The PDK used here is ASAP7 with modified .lib files: the timing, capacitance and power values were changed, while the .lef, .gds and wire RC files are unchanged. All results below are for the modified .lib, and differ from what the original PDK gives.

`src/rtl/insn_sequencer.sv`:
```
// Multicycle step sequencer for the RISC core: drives the decoder step counter,
// gates instruction fetch, supports run/halt/single-step, and traps hung instructions.
module insn_sequencer #(
    parameter int CNT_W   = 3,
    parameter int MAX_CNT = 7,
    parameter int RET_W   = 16
) (
    input  logic             clk,
    input  logic             Rst_n,
    input  logic             Start,
    input  logic             Step_En,
    input  logic             Step,
    input  logic             Mem_Ack,
    input  logic             Buff_PC,
    input  logic             Done,
    output logic [CNT_W-1:0] Cnt,
    output logic             Mem_Req,
    output logic             Run,
    output logic             Halted,
    output logic             Fault,
    output logic [RET_W-1:0] Ret_Cnt
);

    typedef enum logic [2:0] {
        S_IDLE,
        S_FETCH,
        S_EXEC,
        S_PAUSE,
        S_HALT,
        S_FAULT
    } state_t;

    localparam logic [CNT_W-1:0] CNT_LAST = CNT_W'(MAX_CNT);

    state_t           state_q;
    logic [CNT_W-1:0] cnt_q;
    logic             mem_req_q;
    logic             run_q;
    logic             halted_q;
    logic             fault_q;
    logic [RET_W-1:0] ret_q;

    // Every output is a flop updated together with the state, so the
    // decoder never sees a combinational glitch on Cnt or Run.
    always_ff @(posedge clk or negedge Rst_n) begin
        if (!Rst_n) begin
            state_q   <= S_IDLE;
            cnt_q     <= '0;
            mem_req_q <= 1'b0;
            run_q     <= 1'b0;
            halted_q  <= 1'b0;
            fault_q   <= 1'b0;
            ret_q     <= '0;
        end else begin
            // NOTE: non-blocking assignments keep every flop reading the pre-edge value of its peers.
            case (state_q)
                S_IDLE: begin
                    if (Start) begin
                        state_q   <= S_FETCH;
                        mem_req_q <= 1'b1;
                        ret_q     <= '0;
                    end
                end

                S_FETCH: begin
                    if (Mem_Ack) begin
                        state_q   <= S_EXEC;
                        mem_req_q <= 1'b0;
                        run_q     <= 1'b1;
                        cnt_q     <= CNT_W'(1);
                    end
                end

                S_EXEC: begin
                    // A completing instruction wins over the watchdog on the last legal step.
                    if (Buff_PC) begin
                        ret_q <= ret_q + RET_W'(1);
                        cnt_q <= '0;
                        run_q <= 1'b0;
                        if (Done) begin
                            state_q  <= S_HALT;
                            halted_q <= 1'b1;
                        end else if (Step_En) begin
                            state_q <= S_PAUSE;
                        end else begin
                            state_q   <= S_FETCH;
                            mem_req_q <= 1'b1;
                        end
                    end else if (cnt_q == CNT_LAST) begin
                        state_q <= S_FAULT;
                        fault_q <= 1'b1;
                        run_q   <= 1'b0;
                    end else begin
                        cnt_q <= cnt_q + CNT_W'(1);
                    end
                end

                S_PAUSE: begin
                    if (Step || !Step_En) begin
                        state_q   <= S_FETCH;
                        mem_req_q <= 1'b1;
                    end
                end

                S_HALT: begin
                    if (Start) begin
                        state_q   <= S_FETCH;
                        halted_q  <= 1'b0;
                        mem_req_q <= 1'b1;
                    end
                end

                S_FAULT: begin
                    state_q <= S_FAULT;
                end

                // NOTE: the two unused state codes fall back to a clean IDLE instead of locking up.
                default: begin
                    state_q   <= S_IDLE;
                    cnt_q     <= '0;
                    mem_req_q <= 1'b0;
                    run_q     <= 1'b0;
                    halted_q  <= 1'b0;
                    fault_q   <= 1'b0;
                end
            endcase
        end
    end

    assign Cnt     = cnt_q;
    assign Mem_Req = mem_req_q;
    assign Run     = run_q;
    assign Halted  = halted_q;
    assign Fault   = fault_q;
    assign Ret_Cnt = ret_q;

endmodule

```
`config.mk`:
```
export PLATFORM = asap7
export DESIGN_NAME = insn_sequencer
export DESIGN_NICKNAME = d
export VERILOG_FILES = /design/src/rtl/insn_sequencer.sv
export SDC_FILE = /design/constraint.sdc
export NUM_CORES = 1
export LEC_CHECK = 0
export ABC_CLOCK_PERIOD_IN_PS = 604
export BC_NLDM_LIB_FILES = /design/modified/asap7sc7p5t_AO_RVT_FF_nldm_211120.lib /design/modified/asap7sc7p5t_INVBUF_RVT_FF_nldm_220122.lib /design/modified/asap7sc7p5t_OA_RVT_FF_nldm_211120.lib /design/modified/asap7sc7p5t_SIMPLE_RVT_FF_nldm_211120.lib /design/modified/asap7sc7p5t_SEQ_RVT_FF_nldm_220123.lib
export BUFFER_PORTS_ARGS = -buffer_cell BUFx2_ASAP7_75t_R
export CAP_MARGIN = 20
export CORE_MARGIN = 1.5
export CORE_UTILIZATION = 61
export CORNER = BC
export CTS_CLUSTER_DIAMETER = 20
export CTS_CLUSTER_SIZE = 24
export DETAILED_ROUTE_END_ITERATION = 8
export PLACE_DENSITY = 0.87
export SETUP_SLACK_MARGIN = 15.0
export SLEW_MARGIN = 20
export SYNTH_ARGS = -nofsm -noshare
export SYNTH_HDL_FRONTEND = slang
export SYNTH_SLANG_ARGS = --single-unit
```
`constraint.sdc`:
```
# times in ps, capacitances in fF
create_clock -name clk -period 604 [get_ports clk]
set_input_delay 120.8 -clock clk [delete_from_list [all_inputs] [get_ports clk]]
set_output_delay 120.8 -clock clk [all_outputs]
set_load 2 [all_outputs]
```
`asap7_excerpts/config.mk`:
```
# Excerpt of asap7/config.mk
# A value set with ?= is a default, which the design's own settings replace.
export DONT_USE_CELLS          = *x1p*_ASAP7* *xp*_ASAP7*
export DONT_USE_CELLS          += SDF* ICG*
export IO_PLACER_H             ?= M4
export IO_PLACER_V             ?= M5
export MIN_ROUTING_LAYER       ?= M2
export MIN_CLK_ROUTING_LAYER   ?= M4
export MAX_ROUTING_LAYER       ?= M7
```
`asap7_excerpts/tech.lef`:
```
# Excerpt of asap7/lef/asap7_tech_1x_201209.lef
LAYER M1
  TYPE ROUTING ;
  DIRECTION VERTICAL ;
  PITCH 0.036 ;
  WIDTH 0.018 ;
END M1
LAYER M2
  TYPE ROUTING ;
  DIRECTION HORIZONTAL ;
  WIDTH 0.018 ;
  PITCH 0.045 0.036 ;
END M2
LAYER M3
  TYPE ROUTING ;
  DIRECTION VERTICAL ;
  PITCH 0.036 ;
  WIDTH 0.018 ;
END M3
LAYER M4
  TYPE ROUTING ;
  DIRECTION HORIZONTAL ;
  PITCH 0.048 ;
  WIDTH 0.024 ;
END M4
LAYER M5
  TYPE ROUTING ;
  DIRECTION VERTICAL ;
  PITCH 0.048 ;
  WIDTH 0.024 ;
END M5
LAYER M6
  TYPE ROUTING ;
  DIRECTION HORIZONTAL ;
  PITCH 0.064 ;
  WIDTH 0.032 ;
END M6
LAYER M7
  TYPE ROUTING ;
  DIRECTION VERTICAL ;
  PITCH 0.064 ;
  WIDTH 0.032 ;
  TYPE ROUTING ;
  DIRECTION VERTICAL ;
END M7
# Excerpt of asap7/lef/asap7sc7p5t_28_R_1x_220121a.lef
SITE asap7sc7p5t
  CLASS CORE ;
  SIZE 0.054 BY 0.270 ;
END asap7sc7p5t
```
`asap7_excerpts/setRC.tcl`:
```
# Excerpt of asap7/setRC.tcl
# Resistance in kohm and capacitance in fF, per um of wire. Final timing uses extracted values instead.
set_layer_rc -layer M2 -resistance 4.62311E-02 -capacitance 1.84542E-01
set_layer_rc -layer M3 -resistance 3.63251E-02 -capacitance 1.53955E-01
set_layer_rc -layer M4 -resistance 2.03083E-02 -capacitance 1.89434E-01
set_layer_rc -layer M5 -resistance 1.93005E-02 -capacitance 1.71593E-01
set_layer_rc -layer M6 -resistance 1.18619E-02 -capacitance 1.76146E-01
set_layer_rc -layer M7 -resistance 1.25311E-02 -capacitance 1.47030E-01
set_wire_rc -signal -resistance 3.23151E-02 -capacitance 1.73323E-01
set_wire_rc -clock -resistance 5.13971E-02 -capacitance 1.44549E-01
```
`asap7_excerpts/modified/cells.lib`:
```
/* Modified .lib (not the original ASAP7 values) */
/* Excerpt of the modified library that the flow read. Cells: for some kinds of gate, the type with
   the most instances after synthesis of run 1. Some cells of the worst setup path after synthesis
   of run 1 are included. Delay tables are given for some arcs of that path, cut to the rows and
   columns near its slews and loads. Further tables are examples, with their first few index points
   only. All files have the units and conditions of the first. Other cells, attributes and tables
   are omitted. */
/* /design/modified/asap7sc7p5t_AO_RVT_FF_nldm_211120.lib (modified) */
library (asap7sc7p5t_AO_RVT_FF_nldm_211120) {
  delay_model : table_lookup;
  capacitive_load_unit (1,ff);
  leakage_power_unit : "1pW";
  time_unit : "1ps";
  voltage_unit : "1V";
  nom_voltage : 0.77;
  lu_table_template (delay_template_7x7_x1) {
    variable_1 : input_net_transition;
    variable_2 : total_output_net_capacitance;
  }
  cell (AO21x1_ASAP7_75t_R) {
    area : 0.08748;
    leakage_power () {
      value : 148.447;
    }
    pin (Y) {
      direction : output;
      function : "(A1 * A2) + (B)";
      max_capacitance : 46.08;
      timing () {
        related_pin : "A1";
        timing_sense : positive_unate;
        timing_type : combinational;
        cell_rise (delay_template_7x7_x1) {
          index_1 ("5, 10");
          index_2 ("0.72, 1.44, 2.88");
          values ( \
            "14.5205, 17.1992, 21.9972", \
            "15.5544, 18.2375, 23.0291" \
          );
        }
      }
    }
    pin (A1) {
      direction : input;
      capacitance : 0.570407;
      rise_capacitance : 0.570407;
      fall_capacitance : 0.562669;
    }
    pin (A2) {
      direction : input;
      capacitance : 0.583439;
      rise_capacitance : 0.583439;
      fall_capacitance : 0.583281;
    }
    pin (B) {
      direction : input;
      capacitance : 0.583706;
      rise_capacitance : 0.576673;
      fall_capacitance : 0.583706;
    }
  }
}
/* /design/modified/asap7sc7p5t_INVBUF_RVT_FF_nldm_220122.lib (modified) */
library (asap7sc7p5t_INVBUF_RVT_FF_nldm_211120) {
  lu_table_template (delay_template_7x7_x1) {
    variable_1 : input_net_transition;
    variable_2 : total_output_net_capacitance;
  }
  cell (BUFx2_ASAP7_75t_R) {
    area : 0.0729;
    pin (Y) {
      direction : output;
      function : "A";
      max_capacitance : 92.16;
      timing () {
        related_pin : "A";
        timing_sense : positive_unate;
        timing_type : combinational;
        cell_fall (delay_template_7x7_x1) {
          index_1 ("5, 10, 20");
          index_2 ("2.88, 5.76");
          values ( \
            "20.2872, 25.2473", \
            "22.4186, 27.3407", \
            "26.4932, 31.4188" \
          );
        }
      }
    }
    pin (A) {
      direction : input;
      capacitance : 0.455863;
      rise_capacitance : 0.455863;
      fall_capacitance : 0.455598;
    }
  }
  cell (BUFx6f_ASAP7_75t_R) {
    area : 0.1458;
    leakage_power () {
      value : 344.428;
    }
    pin (Y) {
      direction : output;
      function : "A";
      max_capacitance : 184.32;
    }
    pin (A) {
      direction : input;
      capacitance : 1.0532;
      rise_capacitance : 1.0532;
      fall_capacitance : 1.0504;
    }
  }
  cell (INVx1_ASAP7_75t_R) {
    area : 0.04374;
    leakage_power () {
      value : 53.4906;
    }
    pin (Y) {
      direction : output;
      function : "!A";
      max_capacitance : 46.08;
    }
    pin (A) {
      direction : input;
      capacitance : 0.492276;
      rise_capacitance : 0.492248;
      fall_capacitance : 0.492276;
    }
  }
  cell (INVx2_ASAP7_75t_R) {
    area : 0.05832;
    pin (Y) {
      direction : output;
      function : "!A";
      max_capacitance : 92.16;
      timing () {
        related_pin : "A";
        timing_sense : negative_unate;
        timing_type : combinational;
        cell_fall (delay_template_7x7_x1) {
          index_1 ("5, 10, 20");
          index_2 ("2.88, 5.76, 11.52");
          values ( \
            "8.87232, 13.7124, 23.3237", \
            "11.0114, 15.9539, 25.5887", \
            "14.0793, 20.2359, 30.0447" \
          );
        }
      }
    }
    pin (A) {
      direction : input;
      capacitance : 0.950724;
      rise_capacitance : 0.950033;
      fall_capacitance : 0.950724;
    }
  }
}
/* /design/modified/asap7sc7p5t_OA_RVT_FF_nldm_211120.lib (modified) */
library (asap7sc7p5t_OA_RVT_FF_nldm_211120) {
  lu_table_template (delay_template_7x7_x1) {
    variable_1 : input_net_transition;
    variable_2 : total_output_net_capacitance;
  }
  power_lut_template (power_template_7x7_x1) {
    variable_1 : input_transition_time;
    variable_2 : total_output_net_capacitance;
  }
  cell (OA21x2_ASAP7_75t_R) {
    area : 0.10206;
    pin (Y) {
      direction : output;
      function : "(A1 * B) + (A2 * B)";
      max_capacitance : 92.16;
      timing () {
        related_pin : "A2";
        timing_sense : positive_unate;
        timing_type : combinational;
        cell_fall (delay_template_7x7_x1) {
          index_1 ("10, 20");
          index_2 ("1.44, 2.88, 5.76");
          values ( \
            "24.8715, 28.1818, 33.7848", \
            "28.9514, 32.2777, 37.868" \
          );
        }
      }
    }
    pin (A1) {
      direction : input;
      capacitance : 0.661642;
      rise_capacitance : 0.652828;
      fall_capacitance : 0.661642;
    }
    pin (A2) {
      direction : input;
      capacitance : 0.693884;
      rise_capacitance : 0.693884;
      fall_capacitance : 0.69381;
    }
    pin (B) {
      direction : input;
      capacitance : 0.680863;
      rise_capacitance : 0.680863;
      fall_capacitance : 0.6733;
    }
  }
  cell (OAI21x1_ASAP7_75t_R) {
    area : 0.11664;
    leakage_power () {
      value : 122.71;
    }
    pin (Y) {
      direction : output;
      function : "(!A1 * !A2) + (!B)";
      max_capacitance : 46.08;
      internal_power () {
        related_pin : "B";
        when : "(!A1 * A2)";
        rise_power (power_template_7x7_x1) {
          index_1 ("5, 10");
          index_2 ("0.72, 1.44");
          values ( \
            "0.327282, 0.33361", \
            "0.3197, 0.323518" \
          );
        }
      }
    }
    pin (A1) {
      direction : input;
      capacitance : 1.32595;
      rise_capacitance : 1.32595;
      fall_capacitance : 1.31066;
    }
    pin (A2) {
      direction : input;
      capacitance : 1.15444;
      rise_capacitance : 1.15304;
      fall_capacitance : 1.15444;
    }
    pin (B) {
      direction : input;
      capacitance : 1.47541;
      rise_capacitance : 1.47475;
      fall_capacitance : 1.47541;
    }
  }
}
/* /design/modified/asap7sc7p5t_SIMPLE_RVT_FF_nldm_211120.lib (modified) */
library (asap7sc7p5t_SIMPLE_RVT_FF_nldm_250407) {
  lu_table_template (delay_template_7x7) {
    variable_1 : input_net_transition;
    variable_2 : total_output_net_capacitance;
  }
  power_lut_template (power_template_7x7) {
    variable_1 : input_transition_time;
    variable_2 : total_output_net_capacitance;
  }
  cell (AND3x1_ASAP7_75t_R) {
    area : 0.08748;
    cell_leakage_power : 119.292;
    leakage_power () {
      value : 119.292;
    }
    pin (Y) {
      direction : output;
      function : "(A * B * C)";
      max_capacitance : 46.08;
      timing () {
        related_pin : "C";
        timing_sense : positive_unate;
        timing_type : combinational;
        cell_rise (delay_template_7x7) {
          index_1 ("10, 20");
          index_2 ("0.72, 1.44");
          values ( \
            "21.3648, 24.4852", \
            "22.8031, 25.9339" \
          );
        }
      }
    }
    pin (A) {
      direction : input;
      capacitance : 0.476925;
      rise_capacitance : 0.476268;
      fall_capacitance : 0.476925;
    }
    pin (B) {
      direction : input;
      capacitance : 0.447086;
      rise_capacitance : 0.447086;
      fall_capacitance : 0.438931;
    }
    pin (C) {
      direction : input;
      capacitance : 0.471154;
      rise_capacitance : 0.471154;
      fall_capacitance : 0.462439;
    }
  }
  cell (NAND2x1_ASAP7_75t_R) {
    area : 0.08748;
    cell_leakage_power : 92.739;
    leakage_power () {
      value : 92.739;
    }
    pin (Y) {
      direction : output;
      function : "(!A) + (!B)";
      max_capacitance : 46.08;
      timing () {
        related_pin : "A";
        timing_sense : negative_unate;
        timing_type : combinational;
        cell_rise (delay_template_7x7) {
          index_1 ("5, 10");
          index_2 ("0.72, 1.44, 2.88");
          values ( \
            "6.35905, 8.0009, 11.1924", \
            "7.70306, 9.35472, 12.568" \
          );
        }
      }
    }
    pin (A) {
      direction : input;
      capacitance : 0.755286;
      rise_capacitance : 0.755286;
      fall_capacitance : 0.731717;
    }
    pin (B) {
      direction : input;
      capacitance : 0.756385;
      rise_capacitance : 0.755258;
      fall_capacitance : 0.756385;
    }
  }
  cell (NOR2x1_ASAP7_75t_R) {
    area : 0.08748;
    cell_leakage_power : 41.7443;
    leakage_power () {
      value : 41.7443;
    }
    pin (Y) {
      direction : output;
      function : "(!A * !B)";
      max_capacitance : 46.08;
      timing () {
        related_pin : "A";
        timing_sense : negative_unate;
        timing_type : combinational;
        cell_rise (delay_template_7x7) {
          index_1 ("5, 10, 20");
          index_2 ("0.72, 1.44, 2.88");
          values ( \
            "7.34494, 9.38989, 13.3896", \
            "8.66425, 10.7745, 14.7941", \
            "10.3639, 12.8799, 17.3464" \
          );
        }
      }
    }
    pin (A) {
      direction : input;
      capacitance : 1.00228;
      rise_capacitance : 0.96853;
      fall_capacitance : 1.00228;
    }
    pin (B) {
      direction : input;
      capacitance : 1.01585;
      rise_capacitance : 1.01585;
      fall_capacitance : 1.01405;
    }
  }
  cell (OR3x1_ASAP7_75t_R) {
    area : 0.08748;
    cell_leakage_power : 103.386;
    leakage_power () {
      value : 103.386;
    }
    pin (Y) {
      direction : output;
      function : "(A) + (B) + (C)";
      max_capacitance : 46.08;
      internal_power () {
        related_pin : "C";
        rise_power (power_template_7x7) {
          index_1 ("5, 10");
          index_2 ("0.72, 1.44, 2.88");
          values ( \
            "0.232409, 0.240015, 0.246257", \
            "0.226623, 0.232671, 0.239834" \
          );
        }
      }
    }
    pin (A) {
      direction : input;
      capacitance : 0.464123;
      rise_capacitance : 0.464123;
      fall_capacitance : 0.463252;
    }
    pin (B) {
      direction : input;
      capacitance : 0.435363;
      rise_capacitance : 0.427037;
      fall_capacitance : 0.435363;
    }
    pin (C) {
      direction : input;
      capacitance : 0.45885;
      rise_capacitance : 0.449546;
      fall_capacitance : 0.45885;
    }
  }
  cell (OR5x1_ASAP7_75t_R) {
    area : 0.11664;
    pin (Y) {
      direction : output;
      function : "(A) + (B) + (C) + (D) + (E)";
      max_capacitance : 46.08;
      timing () {
        related_pin : "E";
        timing_sense : positive_unate;
        timing_type : combinational;
        cell_fall (delay_template_7x7) {
          index_1 ("10, 20");
          index_2 ("0.72, 1.44, 2.88");
          values ( \
            "25.8751, 28.4089, 32.5389", \
            "27.0386, 29.5744, 33.6986" \
          );
        }
      }
    }
    pin (A) {
      direction : input;
      capacitance : 0.402811;
      rise_capacitance : 0.402811;
      fall_capacitance : 0.40146;
    }
    pin (B) {
      direction : input;
      capacitance : 0.370959;
      rise_capacitance : 0.36287;
      fall_capacitance : 0.370959;
    }
    pin (C) {
      direction : input;
      capacitance : 0.369537;
      rise_capacitance : 0.361054;
      fall_capacitance : 0.369537;
    }
    pin (D) {
      direction : input;
      capacitance : 0.369825;
      rise_capacitance : 0.360684;
      fall_capacitance : 0.369825;
    }
    pin (E) {
      direction : input;
      capacitance : 0.398771;
      rise_capacitance : 0.389047;
      fall_capacitance : 0.398771;
    }
  }
  cell (TIEHIx1_ASAP7_75t_R) {
    area : 0.04374;
    cell_leakage_power : 1.64321;
    leakage_power () {
      value : 1.64321;
    }
    pin (H) {
      direction : output;
      function : "1";
    }
  }
  cell (XNOR2x1_ASAP7_75t_R) {
    area : 0.17496;
    cell_leakage_power : 274.287;
    leakage_power () {
      value : 274.287;
    }
    pin (Y) {
      direction : output;
      function : "(A * B) + (!A * !B)";
      max_capacitance : 46.08;
      timing () {
        related_pin : "A";
        timing_sense : non_unate;
        timing_type : combinational;
        cell_rise (delay_template_7x7) {
          index_1 ("5, 10");
          index_2 ("0.72, 1.44, 2.88");
          values ( \
            "10.527, 13.3399, 18.7451", \
            "12.7538, 15.5136, 20.9145" \
          );
        }
      }
    }
    pin (A) {
      direction : input;
      capacitance : 1.17685;
      rise_capacitance : 1.14561;
      fall_capacitance : 1.17685;
    }
    pin (B) {
      direction : input;
      capacitance : 1.18947;
      rise_capacitance : 1.17946;
      fall_capacitance : 1.18947;
    }
  }
}
/* /design/modified/asap7sc7p5t_SEQ_RVT_FF_nldm_220123.lib (modified) */
library (asap7sc7p5t_SEQ_RVT_FF_nldm_220123) {
  lu_table_template (delay_template_7x7) {
    variable_1 : input_net_transition;
    variable_2 : total_output_net_capacitance;
  }
  power_lut_template (passive_power_template_7x1) {
    variable_1 : input_transition_time;
  }
  cell (DFFASRHQNx1_ASAP7_75t_R) {
    area : 0.37908;
    leakage_power () {
      value : 310.794;
    }
    pin (QN) {
      direction : output;
      function : "IQN";
      max_capacitance : 46.08;
      timing () {
        related_pin : "CLK";
        timing_sense : non_unate;
        timing_type : rising_edge;
        cell_rise (delay_template_7x7) {
          index_1 ("5, 10, 20");
          index_2 ("0.72, 1.44, 2.88");
          values ( \
            "39.53, 43.3091, 49.5468", \
            "41.1511, 44.9411, 51.1817", \
            "44.0485, 47.8388, 54.079" \
          );
        }
      }
    }
    pin (CLK) {
      direction : input;
      capacitance : 0.52831;
      rise_capacitance : 0.52831;
      fall_capacitance : 0.528106;
      internal_power () {
        when : "(!D * !RESETN * !SETN * !QN)";
        rise_power (passive_power_template_7x1) {
          index_1 ("5, 10");
          values ( \
            "0.277635, 0.273618" \
          );
        }
      }
    }
    pin (D) {
      direction : input;
      capacitance : 0.6546;
      rise_capacitance : 0.6546;
      fall_capacitance : 0.651537;
    }
    pin (RESETN) {
      direction : input;
      capacitance : 0.843054;
      rise_capacitance : 0.843054;
      fall_capacitance : 0.840318;
    }
    pin (SETN) {
      direction : input;
      capacitance : 1.22268;
      rise_capacitance : 1.22022;
      fall_capacitance : 1.22268;
    }
    ff (IQN,IQNN) {
      clear : "!SETN";
      clocked_on : "CLK";
      next_state : "!D";
      preset : "!RESETN";
    }
  }
}
```
Results with the modified .lib:
* Use of the excerpt's cells after synthesis of run 1
Cells by type:
- INVx1 | count 30, area 1.312 um2
- DFFASRHQNx1 | count 26, area 9.856 um2
- OAI21x1 | count 17, area 1.983 um2
- OR3x1 | count 16, area 1.400 um2
- OA21x2 | count 12, area 1.225 um2
- AND3x1 | count 12, area 1.050 um2
- NAND2x1 | count 6, area 0.525 um2
- AO21x1 | count 4, area 0.350 um2
- XNOR2x1 | count 3, area 0.525 um2
- BUFx6f | count 3, area 0.437 um2
- OR5x1 | count 3, area 0.350 um2
- NOR2x1 | count 3, area 0.262 um2
- BUFx2 | count 3, area 0.219 um2
- INVx2 | count 3, area 0.175 um2
- TIEHIx1 | count 1, area 0.044 um2
- other types (11) | count 33, area 3.353 um2
- all cells | count 175, area 23.066 um2

* Slew, load and delay along the worst setup path after synthesis of run 1
No wires, ideal clock.
Launch: path type input to register, arrival at the input port 120.8 ps
Arcs:
- INVx2 | arc A -> Y, edge in and out rise -> fall, input slew 0.0 ps, load 3.49 fF, cell delay 7.7 ps, output arrival 128.5 ps
- OA21x2 | arc A2 -> Y, edge in and out fall -> fall, input slew 12.6 ps, load 2.44 fF, cell delay 28.2 ps, output arrival 156.8 ps
- OR5x1 | arc E -> Y, edge in and out fall -> fall, input slew 15.0 ps, load 0.46 fF, cell delay 25.5 ps, output arrival 182.3 ps
- BUFx2 | arc A -> Y, edge in and out fall -> fall, input slew 8.1 ps, load 4.40 fF, cell delay 24.2 ps, output arrival 206.5 ps
- OAI21x1 | arc A2 -> Y, edge in and out fall -> rise, input slew 18.3 ps, load 0.47 fF, cell delay 13.0 ps, output arrival 219.5 ps
- AND3x1 | arc C -> Y, edge in and out rise -> rise, input slew 18.8 ps, load 0.65 fF, cell delay 22.3 ps, output arrival 241.9 ps
At the end point: arrival 241.9 ps, required time 587.9 ps, slack 346.1 ps

Results with the modified .lib:
==> results of run 1 <==
## routing by layer
layer,global-route usage,part of all wire,vias to the layer above
M1,-,-,661
M4,0.01951,0.079,17
M6,0,0,0
M7,0,0,-
M3,0.1477,0.56,104
M5,0.01529,0.021,0
M2,0.1211,0.34,938
## worst paths after layout
check                             from           to  depth (start not counted)
setup / recovery            Ret_Cnt[0]   Ret_Cnt[0]                          2
hold / removal             Ret_Cnt[13]  Ret_Cnt[13]                          1
setup reg to reg            state_q[1]   state_q[0]                          5
hold reg to reg            Ret_Cnt[13]  Ret_Cnt[13]                          1
max in group asynchronous        Rst_n       Cnt[2]                          1
min in group asynchronous        Rst_n  Ret_Cnt[13]                          1
## area by class of cell
type                            instances  area, um2
Multi-Input combinational cell        107      10.82
Tap cell                               44      1.283
Sequential cell                        26      9.856
Fill cell                             188      9.258
Tie cell                               26      1.137
Inverter                               33      1.487
Clock buffer                            3     0.2187
Timing Repair Buffer                   30      2.187
## power by group
part / leakage (nW) / switching (mW) / total [mW] / internal, mW
registers: 4.50 / 0.0241 / 0.0844 / 0.0602
clock network: 0.172 / 0.0187 / 0.0232 / 0.00443
logic: 14.5 / 0.0626 / 0.109 / 0.0467
## cells by family after synthesis
logic type	Yosys count
and+or+nand+nor	64
xor gates and xnor gates	3
DFF	26
other	1
buffers and inverters	41
AOI/OAI and AO/OA	40
## cell usage in the layout, fill, tap and decap left out, types with 3 or more instances in the layout
| cell | Yosys | layout |
|---|---|---|
| AND2x2 | 7 | 7 |
| NOR2x1 | 3 | 3 |
| INVx1 | 30 | 30 |
| AO32x1 | 3 | 3 |
| OR4x1 | 9 | 9 |
| INVx2 | 3 | 3 |
| OR3x1 | 16 | 16 |
| NAND2x1 | 6 | 6 |
| XNOR2x1 | 3 | 3 |
| BUFx2 | 3 | 33 |
| DFFASRHQNx1 | 26 | 26 |
| OA21x2 | 12 | 12 |
| OR2x2 | 4 | 4 |
| AO21x1 | 4 | 4 |
| OR5x1 | 3 | 3 |
| OAI21x1 | 17 | 17 |
| AND3x1 | 12 | 12 |
| TIEHIx1 | 1 | 26 |
## metrics by stage
step           worst slack (ps)  hold slack [ps]  cells  utilization  power (mW)
4_1_cts                   311.2            49.15    269       0.7446      0.2171
3_3_place_gp              322.6            46.09    266       0.7385      0.1920
6_report                  310.8            49.69    269       0.7446      0.2169
5_1_grt                   304.3            50.86    269       0.7446      0.2261
3_5_place_dp              318.6            49.60    266       0.7385      0.1952
2_1_floorplan             346.1            43.99    200            -      0.1771
## sequential cells by signal (all words and copies together) (netlist names)
name     flops
state_q      3
Run          1
Mem_Req      1
Halted       1
Fault        1
Cnt          3
Ret_Cnt     16
==> flow_results.org, run 1 <==
** Clock tree
- Counting every sink on the clock net gives 26.
- After clock tree synthesis, the flow added hold-fix buffers numbering 0.
- Number of gates resized after CTS :: 0
- Post-CTS timing repair inserted 0 buffers for setup.
- TritonCTS clock tree :: built
- Clk Tree Root Cell :: BUFx2
- After clock tree synthesis, the clock-pin slew on the worst setup and hold paths is 40 ps.
- Number of clock buffers inserted by TritonCTS :: 3
- Max Buffers Root-to-Sink :: 2
- CTS built an H-tree with a depth of 1.
- Worst skew pair latency :: between 40 and 50 ps

** STA
- Setup violations remaining at the end of the flow were counted as 0.
- Worst-margin pin slew :: 118.5 ps
- Highest Clock Rate :: ~3400 MHz
- Share of the cycle needed by the critical path after routing :: 0.4854
- In the final timing run, aggregate negative setup slack is 0 ps.
- Max-slew headroom at the worst pin :: 0.6298
- The number of slew-limit violations in the final report was 0.
- Setup skew after layout :: 4.327 ps
- Subtracting the final worst setup slack from the clock period gives 293.2 ps.
- The number of hold violations in the final report is 0.
- Setup repair after global routing missed its margin :: no

** Yosys
- Adder and majority cell fraction of the synthesized area :: 0
- Area share of the largest cell type after synthesis :: 0.4273
- Top cell type by total area after synthesis :: DFFASRHQNx1
- Post-Syn Instances :: 175
- Of the total synthesized cell area, the portion taken by AND, OR, NAND and NOR gates is 0.2566.
- Complex-gate fraction of the synthesized area :: 0.1896
- Synth unique cells :: 26
- Sequential cell area fraction in the yosys report :: 0.4273
- Cell area after synthesis :: 23.07 um2
- Post-synthesis xor/xnor area fraction :: 0.02276
- Yosys instantiated no cell more often than INVx1.
- For this run, the number of Yosys warnings is 1.
- Most frequent cells after synthesis :: INVx1, DFFASRHQNx1, OAI21x1
- Among all flip-flop cells after synthesis, the most frequent one is DFFASRHQNx1.
- Cells taking the most area after synthesis :: DFFASRHQNx1, OAI21x1, OR3x1, INVx1, OA21x2
- Counting flops and latches in the post-synthesis netlist gives 26.
- Of all flip-flops after synthesis, the portion carrying an async set or reset was 1.000.
- By area, the combinational part of the netlist is dominated by simple AND/OR/NAND/NOR gates.
- Average size of a mapped cell :: 0.1318 um2

** Setup path
- The worst register-to-register path has a setup slack of about 360 ps.
- The worst setup path is launched from a flip-flop.
- Biggest fanout along the worst timing path :: 6
- Endpoint arrival time on the critical path :: roughly 170 ps
- The critical path contains buffers and inverters numbering 2 combined.
- CP peak stage delay :: around 64 ps
- Startpoint-to-endpoint class of the critical path :: reg2out
- Among cell families on the critical path, the largest total delay comes from flip-flops.
- Worst endpoint required time :: 483 ps
- Critical Path Sink Type :: primary output
- The critical path goes through INVx1, BUFx2.
- Among all stages on the critical path, the largest delay is contributed by DFFASRHQNx1.

** Status
- Run status :: completed

** GRT
- Wire length of the first global-routing pass :: between 700 and 800 um
- Largest net degree at the start of global routing :: 27
- Total gr overflow :: 0
- The via count of the first global-routing pass is 1636.
- Total Routing Usage GR :: 0.06344

** Final layout
- The area growth from synthesis to layout is 17.00%.
- The net count of the finished layout is approximately 240.
- Inserted Diodes :: 0
- Of the cells placed in the final design, the portion with a size suffix greater than 1 is 0.2800.
- Post-route cell area :: between 20 and 30 um2

** Routing
- Antenna violation net count after detailed routing :: 0
- The detailed router put a total of 146 um of wire on M2.
- Dividing the detail-routed via count by the number of cells gives 6.394.
- Wire length per cell after detailed routing :: roughly 1.6 um
- Detailed routing placed a total of ~240 um of wire on M3.
- Number of design-rule violations left by the first detailed-router iteration :: 22
- DR vias :: approximately 1700
- After detailed routing, the total wire length is 433 um.
- Number of detailed-routing iterations run before antenna repair :: 2
- After detailed routing, the number of remaining DRC violations is 0.
- The routed design uses 34 um of M4 wire.

** Place
- Detailed placement finished with a half-perimeter wire length of 350 um.
- Placed Instance Area :: between 20 and 30 um2
- # port buffers :: 30
- Weighted congestion at the end of routability-driven global placement :: between 0.5 and 0.6

** Floorplan
- The die is 9.149 um wide.
- The floorplan step defined a core boundary enclosing between 30 and 40 um2.
- Starting density of the core :: 0.6364
- 31 I/O pins were placed.
- Die Y :: 9.149 um
- Count of standard-cell rows :: 22
- Die area :: 83.70 um2

** Power
- Worst vdd rail ir drop :: ~2.2 mV
- Total power per unit cell area :: 8037 nW/um2
- Summed over all cells, the static leakage comes to 19.18 nW.

** Run
- Max-cap violations :: 0

** Worst hold path
- Hold crit path type :: reg2reg
Power figures use the tool's default switching activity.
==> run 2: changes to the inputs <==
ABC_CLOCK_PERIOD_IN_PS = 302   (was 604)
CORE_UTILIZATION = 56   (was 61)
PLACE_DENSITY = 0.81   (was 0.87)
clock period = 302 ps   (was 604 ps; I/O delays follow)
Results with the modified .lib:
==> run 2 against run 1 <==
Global-route usage decreased by 0.40 points. Sequential cell count unchanged. Final area increased by 0.22%. Cell count increased by 0.74%. Clock power increased by 100%. Critical path type is now reg2reg. Register-to-register slack got worse by 300 ps. Clock-buffer cell count unchanged. Combinational power increased by 100%. Utilization decreased by 6.1 points. Worst hold slack got worse by 22 ps. First-iteration DRC count increased by 9.1%.
==> flow_results.org, run 2 (synthesis gave the netlist of run 1 again) <==
** Clock tree
- TritonCTS clock tree :: built
- The deepest clock path buffer count was 2 (unchanged).
- The clock sink count is 26 (unchanged).
- The number of CTS-inserted buffers was 3 (unchanged).
- The clock slew at the register clock pins of the worst setup and hold paths came to 41 ps (about the same).
- The number of buffers added to fix hold violations after cts is 0 (unchanged).
- The setup fix buffers added after clock tree synthesis was 0 (unchanged).
- The worst-skew pair later-pin latency came to 47 ps (about the same).
- Clk Tree Root Cell :: BUFx2
- The H-tree depth is 1 (unchanged).
- Number of gates resized after CTS :: 0 (unchanged)

** Place
- Worst setup slack before clock tree synthesis :: 74.16 ps (-244.5 ps)
- The count of buffers inserted at the top-level ports came to 30 (unchanged).
- Weighted congestion at the end of routability-driven global placement :: 0.5174 (+2.8%)
- Number of placed instances with taps included :: 268 (+0.75%)
- The post-detailed-placement half-perimeter wirelength is 342.3 um (-2.2%).

** Power
- The sequential group share of total power came to 0.388 (about the same).
- The share of power burned in combinational logic was 0.504 (about the same).
- Share of total power consumed by net switching :: 0.4863 (about the same)
- Leakage component of the power :: 19.18 nW (unchanged)
- Cell internal pwr :: 0.2227 mW (+100%)
- The largest vdd supply drop came to 5.730 mV (+160%).
- Clk network pwr share :: 0.107 (about the same)
- Total power after layout :: 0.4335 mW (+100%)
- The switching power was 0.2108 mW (+100%).
- Total power per unit cell area :: 16030 nW/um2 (+99%)

** Floorplan
- Count of standard-cell rows :: 23 (+4.5%)
- Core Footprint :: 39.57 um2 (+9.2%)
- The floorplan die width was 9.417 um (+2.9%).
- The vertical die dimension came to 9.417 um (+2.9%).
- Starting density of the core :: 0.5829 (-0.05346)
- IO Pins :: 31 (unchanged)
- Die area :: 88.68 um2 (+5.9%)

** STA
- The number of hold violations in the final report is 0 (unchanged).
- Share of the cycle needed by the critical path after routing :: 0.7810
- The final setup slack of the worst path came to 66.15 ps (-244.7 ps).
- Max-slew violation total from the final report :: 0 (unchanged)
- Worst-margin pin slew :: 112.7 ps (-5.788 ps)
- Setup repair after global routing missed its margin :: no
- The worst slew slack as a fraction of its limit was 0.6478 (+0.01809).
- The worst-case clock skew is 3.972 ps (-0.3555 ps).
- Timing would allow up to 4240 MHz.
- For the finished layout, the period the worst path requires is 235.9 ps.
- Final setup violation count :: 0 (unchanged)
- Post-route setup TNS :: 0 ps (unchanged)

** Setup path
- Walking the worst path, the cells encountered are INVx2, OR4x1, OA211x2, AO32x1, AOI21x1.
- The endpoint identified for the worst register-to-register timing path is state_q[0].
- Number of cells traversed by the worst register-to-register path :: 5 (unchanged)
- The maximum fanout count along the critical path is 13 (+7).
- The worst register-to-register path begins at state_q[1].
- Startpoint-to-endpoint class of the critical path :: reg2reg
- The maximum cell stage delay along the critical path came to 79 ps (+16 ps).
- On the critical path, the stage with the largest delay is an instance of DFFASRHQNx1.
- The endpoint arrival time on the critical path is 272 ps (+99 ps).
- Worst endpoint required time :: 338 ps (-145 ps)
- Critical Path Source Type :: flip-flop
- Worst setup slack for register-to-register paths :: 66 ps (-298 ps)
- The worst setup path is captured at a flip-flop.

** GRT
- The total grt overflow was 0 (unchanged).
- Number of global-route vias before repair :: 1641 (+0.31%)
- Total Routing Usage GR :: 0.05947 (-0.003967)
- The wire length of the first global-routing pass is 703 um (-2.6%).
- The pin count of the biggest net entering global routing is 27 (unchanged).

** Final layout
- The number of standard cells in the final layout excluding fillers was 271 (+0.74%).
- The count of nets after finishing is 235 (unchanged).
- The share of layout cells above drive strength 1 came to 0.2800 (unchanged).
- In the layout the commonest cells are BUFx2, INVx1, DFFASRHQNx1, TIEHIx1, OAI21x1.
- Inserted Diodes :: 0 (unchanged)
- Final Util :: 0.6835 (-0.06108)
- Leaving out fill and tap cells, the most frequent cell in the layout is BUFx2.
- P&R area growth vs syn :: 17.25%
- Max FFs per register :: 16 (unchanged)

** Routing
- The number of iterations in the first detailed-routing pass was 3 (+1).
- The number of remaining DRC errors came to 0 (unchanged).
- Number of design-rule violations left by the first detailed-router iteration :: 24 (+9.1%)
- Antenna violation net count after detailed routing :: 0 (unchanged)
- DR vias :: 1712 (-0.47%)
- The wire length per cell was 1.579 um (-1.9%).
- The final wirelength came to 428 um (-1.2%).
- Routed vias/inst :: 6.317 (-1.2%)

** Worst hold path
- Hold crit path type :: in2async

** Run
- Max-cap violations :: 0 (unchanged)

** Status
- Run status :: completed
[run 2: cell counts in the layout (fill, tap and decap cells not counted)]
Identical to the previous run, type by type.
[run 2: final cells by class]
class	count	area, um2
repair buffers	30	2.187
clock buffers	3	0.2187
well taps	46	1.341
fillers	233	12.52
flip-flops and latches	26	9.856
multi-input cells	107	10.82
inverters	33	1.487
tie cells	26	1.137
[run 2: power by group through the flow]
stage / combinational, mW / sequential [mW] / clock (mW)
global placement: 0.215 / 0.169 / 0
floorplan: 0.204 / 0.151 / 0
finish: 0.219 / 0.168 / 0.0465
CTS: 0.219 / 0.168 / 0.0471
global route: 0.231 / 0.172 / 0.0507
detailed placement: 0.218 / 0.171 / 0
[run 2: critical path: cells and delay by family, from the launching register on]
family          cells  cell delay (ps)
simple gates        1               26
compound gates      3               91
flops               1               79
buf+inv             1               26
[run 2: routing by layer]
metal,track usage,vias to the layer above,part of all wire,wire (um)
M7,0,-,0,0
M6,0,0,0,0
M4,0.01943,17,0.10,43
M2,0.1193,929,0.33,141
M1,-,661,-,-
M5,0.01391,0,0.026,11
M3,0.1330,105,0.54,231
[run 2: metrics by stage]
step           instance area, um2  hold WS, ps
6_report                    27.05        27.58
3_3_place_gp                26.83        45.83
3_5_place_dp                26.83        47.52
4_1_cts                     27.05        28.08
2_1_floorplan               24.16        42.31
5_1_grt                     27.05        28.76
[run 2: how the worst max path moves through the flow]
stage / startpoint / endpoint / slack (ps)
2_1_floorplan: state_q[1] / state_q[0] / 101
3_3_place_gp: state_q[1] / state_q[0] / 78
3_5_place_dp: state_q[1] / state_q[0] / 74
4_1_cts: Ret_Cnt[0] / Ret_Cnt[0] / 69
5_1_grt: state_q[1] / state_q[0] / 60
6_report: state_q[1] / state_q[0] / 66
==> run 3: changes to the inputs <==
ABC_AREA = 1   (was unset)
ABC_CLOCK_PERIOD_IN_PS = 220   (was 302)
CORE_UTILIZATION = 59   (was 56)
PLACE_DENSITY = 0.82   (was 0.81)
clock period = 220 ps   (was 302 ps; I/O delays follow)
Results with the modified .lib:
==> run 3 against run 2 <==
Sequential power grew 14%. Final area grew 42%. Synthesized cell count grew 50%. Sequential share of layout area shrank 11 points. Clock skew grew 2.3 ps. Combinational power grew 92%. Synthesized area grew 40%. Critical path type is now reg2out. Critical endpoint is now Ret_Cnt[8]. Largest cell class unchanged. Largest power group unchanged. Highest routed layer unchanged.
==> flow_results.org, run 3 <==
** Final layout
- Layout net count :: 344 (+46%)
- Inserted Diodes :: 0 (unchanged)
- The library cell used most frequently in the layout, excluding fill and tap cells, is NAND2x1.
- Fill cell total of the finished layout :: 295 (+27%)
- In the layout the commonest cells are NAND2x1, INVx1, NOR2x1, BUFx2.
- The flip-flop count of the largest register, all copies and words added came to 16 (unchanged).
- P&R area growth vs syn :: 19.71%
- Fraction of final layout cells sized beyond drive strength 1 :: 0.2507 (-0.02925)
- Post-route non-filler standard cell count :: 387 (+43%)

** STA
- Highest Clock Rate :: 4999 MHz
- Setup repair after global routing missed its margin :: no
- Crit path time final :: roughly 200 ps
- The setup total negative slack came to 0 ps (unchanged).
- Setup skew after layout :: 6.269 ps (+2.297 ps)
- The transition time at the pin with the least slew margin is 120.8 ps (+8.137 ps).
- The number of slew-limit violations in the final report is 0 (unchanged).
- The worst slew slack as a fraction of its limit is 0.6224 (-0.02543).
- Of the available clock period, the critical path in the final layout requires 0.9093.
- The number of hold violations in the final report was 0 (unchanged).
- Final setup violation count :: 0 (unchanged)

** Yosys
- Summed over all instances, the cell type with the most area after synthesis is DFFASRHQNx1.
- Adder and majority cell fraction of the synthesized area :: 0 (unchanged)
- Among all flip-flop cells after synthesis, the most frequent one is DFFASRHQNx1.
- Average size of a mapped cell :: 0.1228 um2 (-6.8%)
- Most common cell in the synthesized netlist :: NAND2x1
- The number of instances in the synthesized netlist was 262 (+50%).
- Sequential cell area fraction in the yosys report :: 0.3063 (-0.1210)
- The number of flip-flops and latches in the synthesized netlist is 26 (unchanged).
- Cell area after synthesis :: 32.18 um2 (+40%)
- Cells taking the most area after synthesis :: DFFASRHQNx1, NAND2x1, NAND3x1, NOR2x1, INVx1
- Share of flip-flops with an asynchronous set or reset after synthesis :: 1.000 (unchanged)
- Most frequent cells after synthesis :: NAND2x1, INVx1, NOR2x1
- Post-synthesis xor/xnor area fraction :: 0.01495 (-0.007804)
- Yosys warnings :: 1 (unchanged)
- Dominant combinational cell family by area after synthesis :: simple AND/OR/NAND/NOR gates
- Basic-gate share of the synthesized area counting and, or, nand and nor cells :: 0.5433 (+0.2866)
- Complex-gate fraction of the synthesized area :: 0.03353 (-0.1561)
- The share of the synthesized area in the top cell type was 0.3063 (-0.1210).
- Synth unique cells :: 24 (-7.7%)

** Floorplan
- The initial core utilization was 0.6241 (+0.04123).
- The floorplan die width was 10.39 um (+10%).
- Die area :: 107.8 um2 (+22%)
- The number of rows in the core area was 26 (+13%).
- Core Footprint :: 51.55 um2 (+30%)
- IO Pins :: 31 (unchanged)
- The vertical die dimension is 10.39 um (+10%).

** Power
- The internal power of the cells was 0.3348 mW (+50%).
- The share of power burned in combinational logic was 0.582 (+0.078).
- Net switching power :: 0.3877 mW (+84%)
- Total power per unit cell area :: 18760 nW/um2 (+17%)
- Portion of total power attributed to sequential cells :: 0.264 (-0.124)
- Share of total power consumed by net switching :: 0.5366 (+0.05032)
- Clk network pwr share :: 0.154 (+0.047)
- Leakage component of the power :: 29.29 nW (+53%)
- Worst vdd rail ir drop :: 4.717 mV (-18%)
- Total power after layout :: 0.7225 mW (+67%)

** Clock tree
- Worst skew pair latency :: 51 ps (+4 ps)
- Clock-pin transition on the worst setup and hold timing paths :: 46 ps (+5 ps)
- Number of gates resized after CTS :: 0 (unchanged)
- TritonCTS clock tree :: built
- Deepest level of the CTS H-tree :: 1 (unchanged)
- Number of clock buffers inserted by TritonCTS :: 3 (unchanged)
- Max Buffers Root-to-Sink :: 2 (unchanged)
- Clock Sinks :: 26 (unchanged)
- Clk Tree Root Cell :: BUFx2

** Setup path
- Worst endpoint required time :: 176 ps (-162 ps)
- The worst setup path is launched from a flip-flop.
- The maximum fanout count along the critical path was 4 (-9).
- Startpoint-to-endpoint class of the critical path :: reg2out
- Critical Path Sink Type :: primary output
- The endpoint arrival time on the critical path came to 156 ps (-116 ps).

** GRT
- Total gr overflow :: 0 (unchanged)
- The wire length of the first global-routing pass was 882 um (+25%).
- The pin count of the biggest net entering global routing is 27 (unchanged).
- The via count of the first global-routing pass was 2012 (+23%).
- Total Routing Usage GR :: 0.06074 (+0.001271)

** Routing
- The number of iterations in the first detailed-routing pass was 2 (-1).
- The final wirelength came to 533 um (+25%).
- The detailed-route vias per instance was 5.636 (-11%).
- Wire length on M2 :: 195 um (+38%)
- Number of remaining DRC errors :: 0 (unchanged)
- Top routing layer used :: M5
- Number of design-rule violations left by the first detailed-router iteration :: 68 (+180%)
- The routed wire length on M4 came to 35 um (-19%).
- The remaining number of nets flagged by the antenna check after routing was 0 (unchanged).
- The wire length per cell was 1.377 um (-13%).
- The M3 wire length is 290 um (+26%).
- The total number of vias came to 2181 (+27%).

** Place
- # port buffers :: 30 (unchanged)
- Number of placed instances with taps included :: 365 (+36%)
- Weighted congestion at the end of routability-driven global placement :: 0.5444 (+5.2%)
- Half-perimeter wire length after detailed placement :: 427.9 um (+25%)

** Status
- Run status :: completed

** Worst hold path
- The worst hold path belongs to the class in2async.

** Run
- Max-cap violations :: 0 (unchanged)
==> run 3: metal layers <==
layer  track usage  vias to the layer above
M7               0                        -
M6               0                        0
M5         0.01223                        0
M4         0.01590                       22
M3          0.1383                      103
M2          0.1236                     1163
M1               -                      893
==> run 3: power groups by stage <==
stage | Sequential [mW] | Clock, mW | Combinational [mW]
finish | 0.191 | 0.111 | 0.420
detailed placement | 0.200 | 0 | 0.400
global placement | 0.200 | 0 | 0.397
CTS | 0.198 | 0.113 | 0.401
floorplan | 0.183 | 0 | 0.367
global route | 0.194 | 0.116 | 0.448
==> run 3: critical path: stages, from the launching register on <==
cell and delay [ps]:
DFFASRHQNx1 61, INVx1 21, BUFx2 25
==> run 3: cell type report <==
class | count | area (um2) | area share
timing repair buffer | 49 | 3.849 | 0.09992
tie | 26 | 1.137 | 0.02952
tap | 52 | 1.516 | 0.03936
inverter | 50 | 2.464 | 0.06397
multi-input combinational | 180 | 19.04 | 0.4943
clock buffer | 4 | 0.6561 | 0.01703
sequential | 26 | 9.856 | 0.2559
==> run 3: path summary, 6_finish.rpt <==
| path | from | end | slack [ps] | cells after the start |
|---|---|---|---|---|
| max reg2reg | state_q[1] | Ret_Cnt[2] | 25 | 5 |
| max in group asynchronous | Rst_n | Ret_Cnt[7] | 182 | 1 |
| min | Rst_n | Mem_Req | 6 | 1 |
| min reg2reg | Fault | Fault | 42 | 1 |
| min in group clk | Done | Halted | 14 | 5 |
| max | Ret_Cnt[8] | Ret_Cnt[8] | 20 | 2 |
==> run 3: cells by family after synthesis <==
logic type / Yosys count
compound gates: 10
xor+xnor: 3
buf+inv: 55
flops: 26
other cells: 1
simple gates: 167
==> run 3: repair_timing <==
action,4_1_cts,5_1_grt
setup buffers,4,14
pin swaps,0,0
hold endpoints to repair,0,0
hold buffers,0,0
endpoints found under the setup margin,4,17
==> run 3: through the flow <==
| step | setup WS [ps] | util | cell area [um2] | hold WS [ps] |
|---|---|---|---|---|
| after floorplan | 41.87 | - | 33.27 | 25.91 |
| after global placement | 24.42 | 0.7039 | 36.29 | 43.13 |
| after detailed placement | 25.63 | 0.7039 | 36.29 | 43.17 |
| after global routing | 14.29 | 0.7472 | 38.52 | 10.87 |
| after CTS | 15.18 | 0.7234 | 37.30 | 10.06 |
| final | 19.95 | 0.7472 | 38.52 | 6.469 |
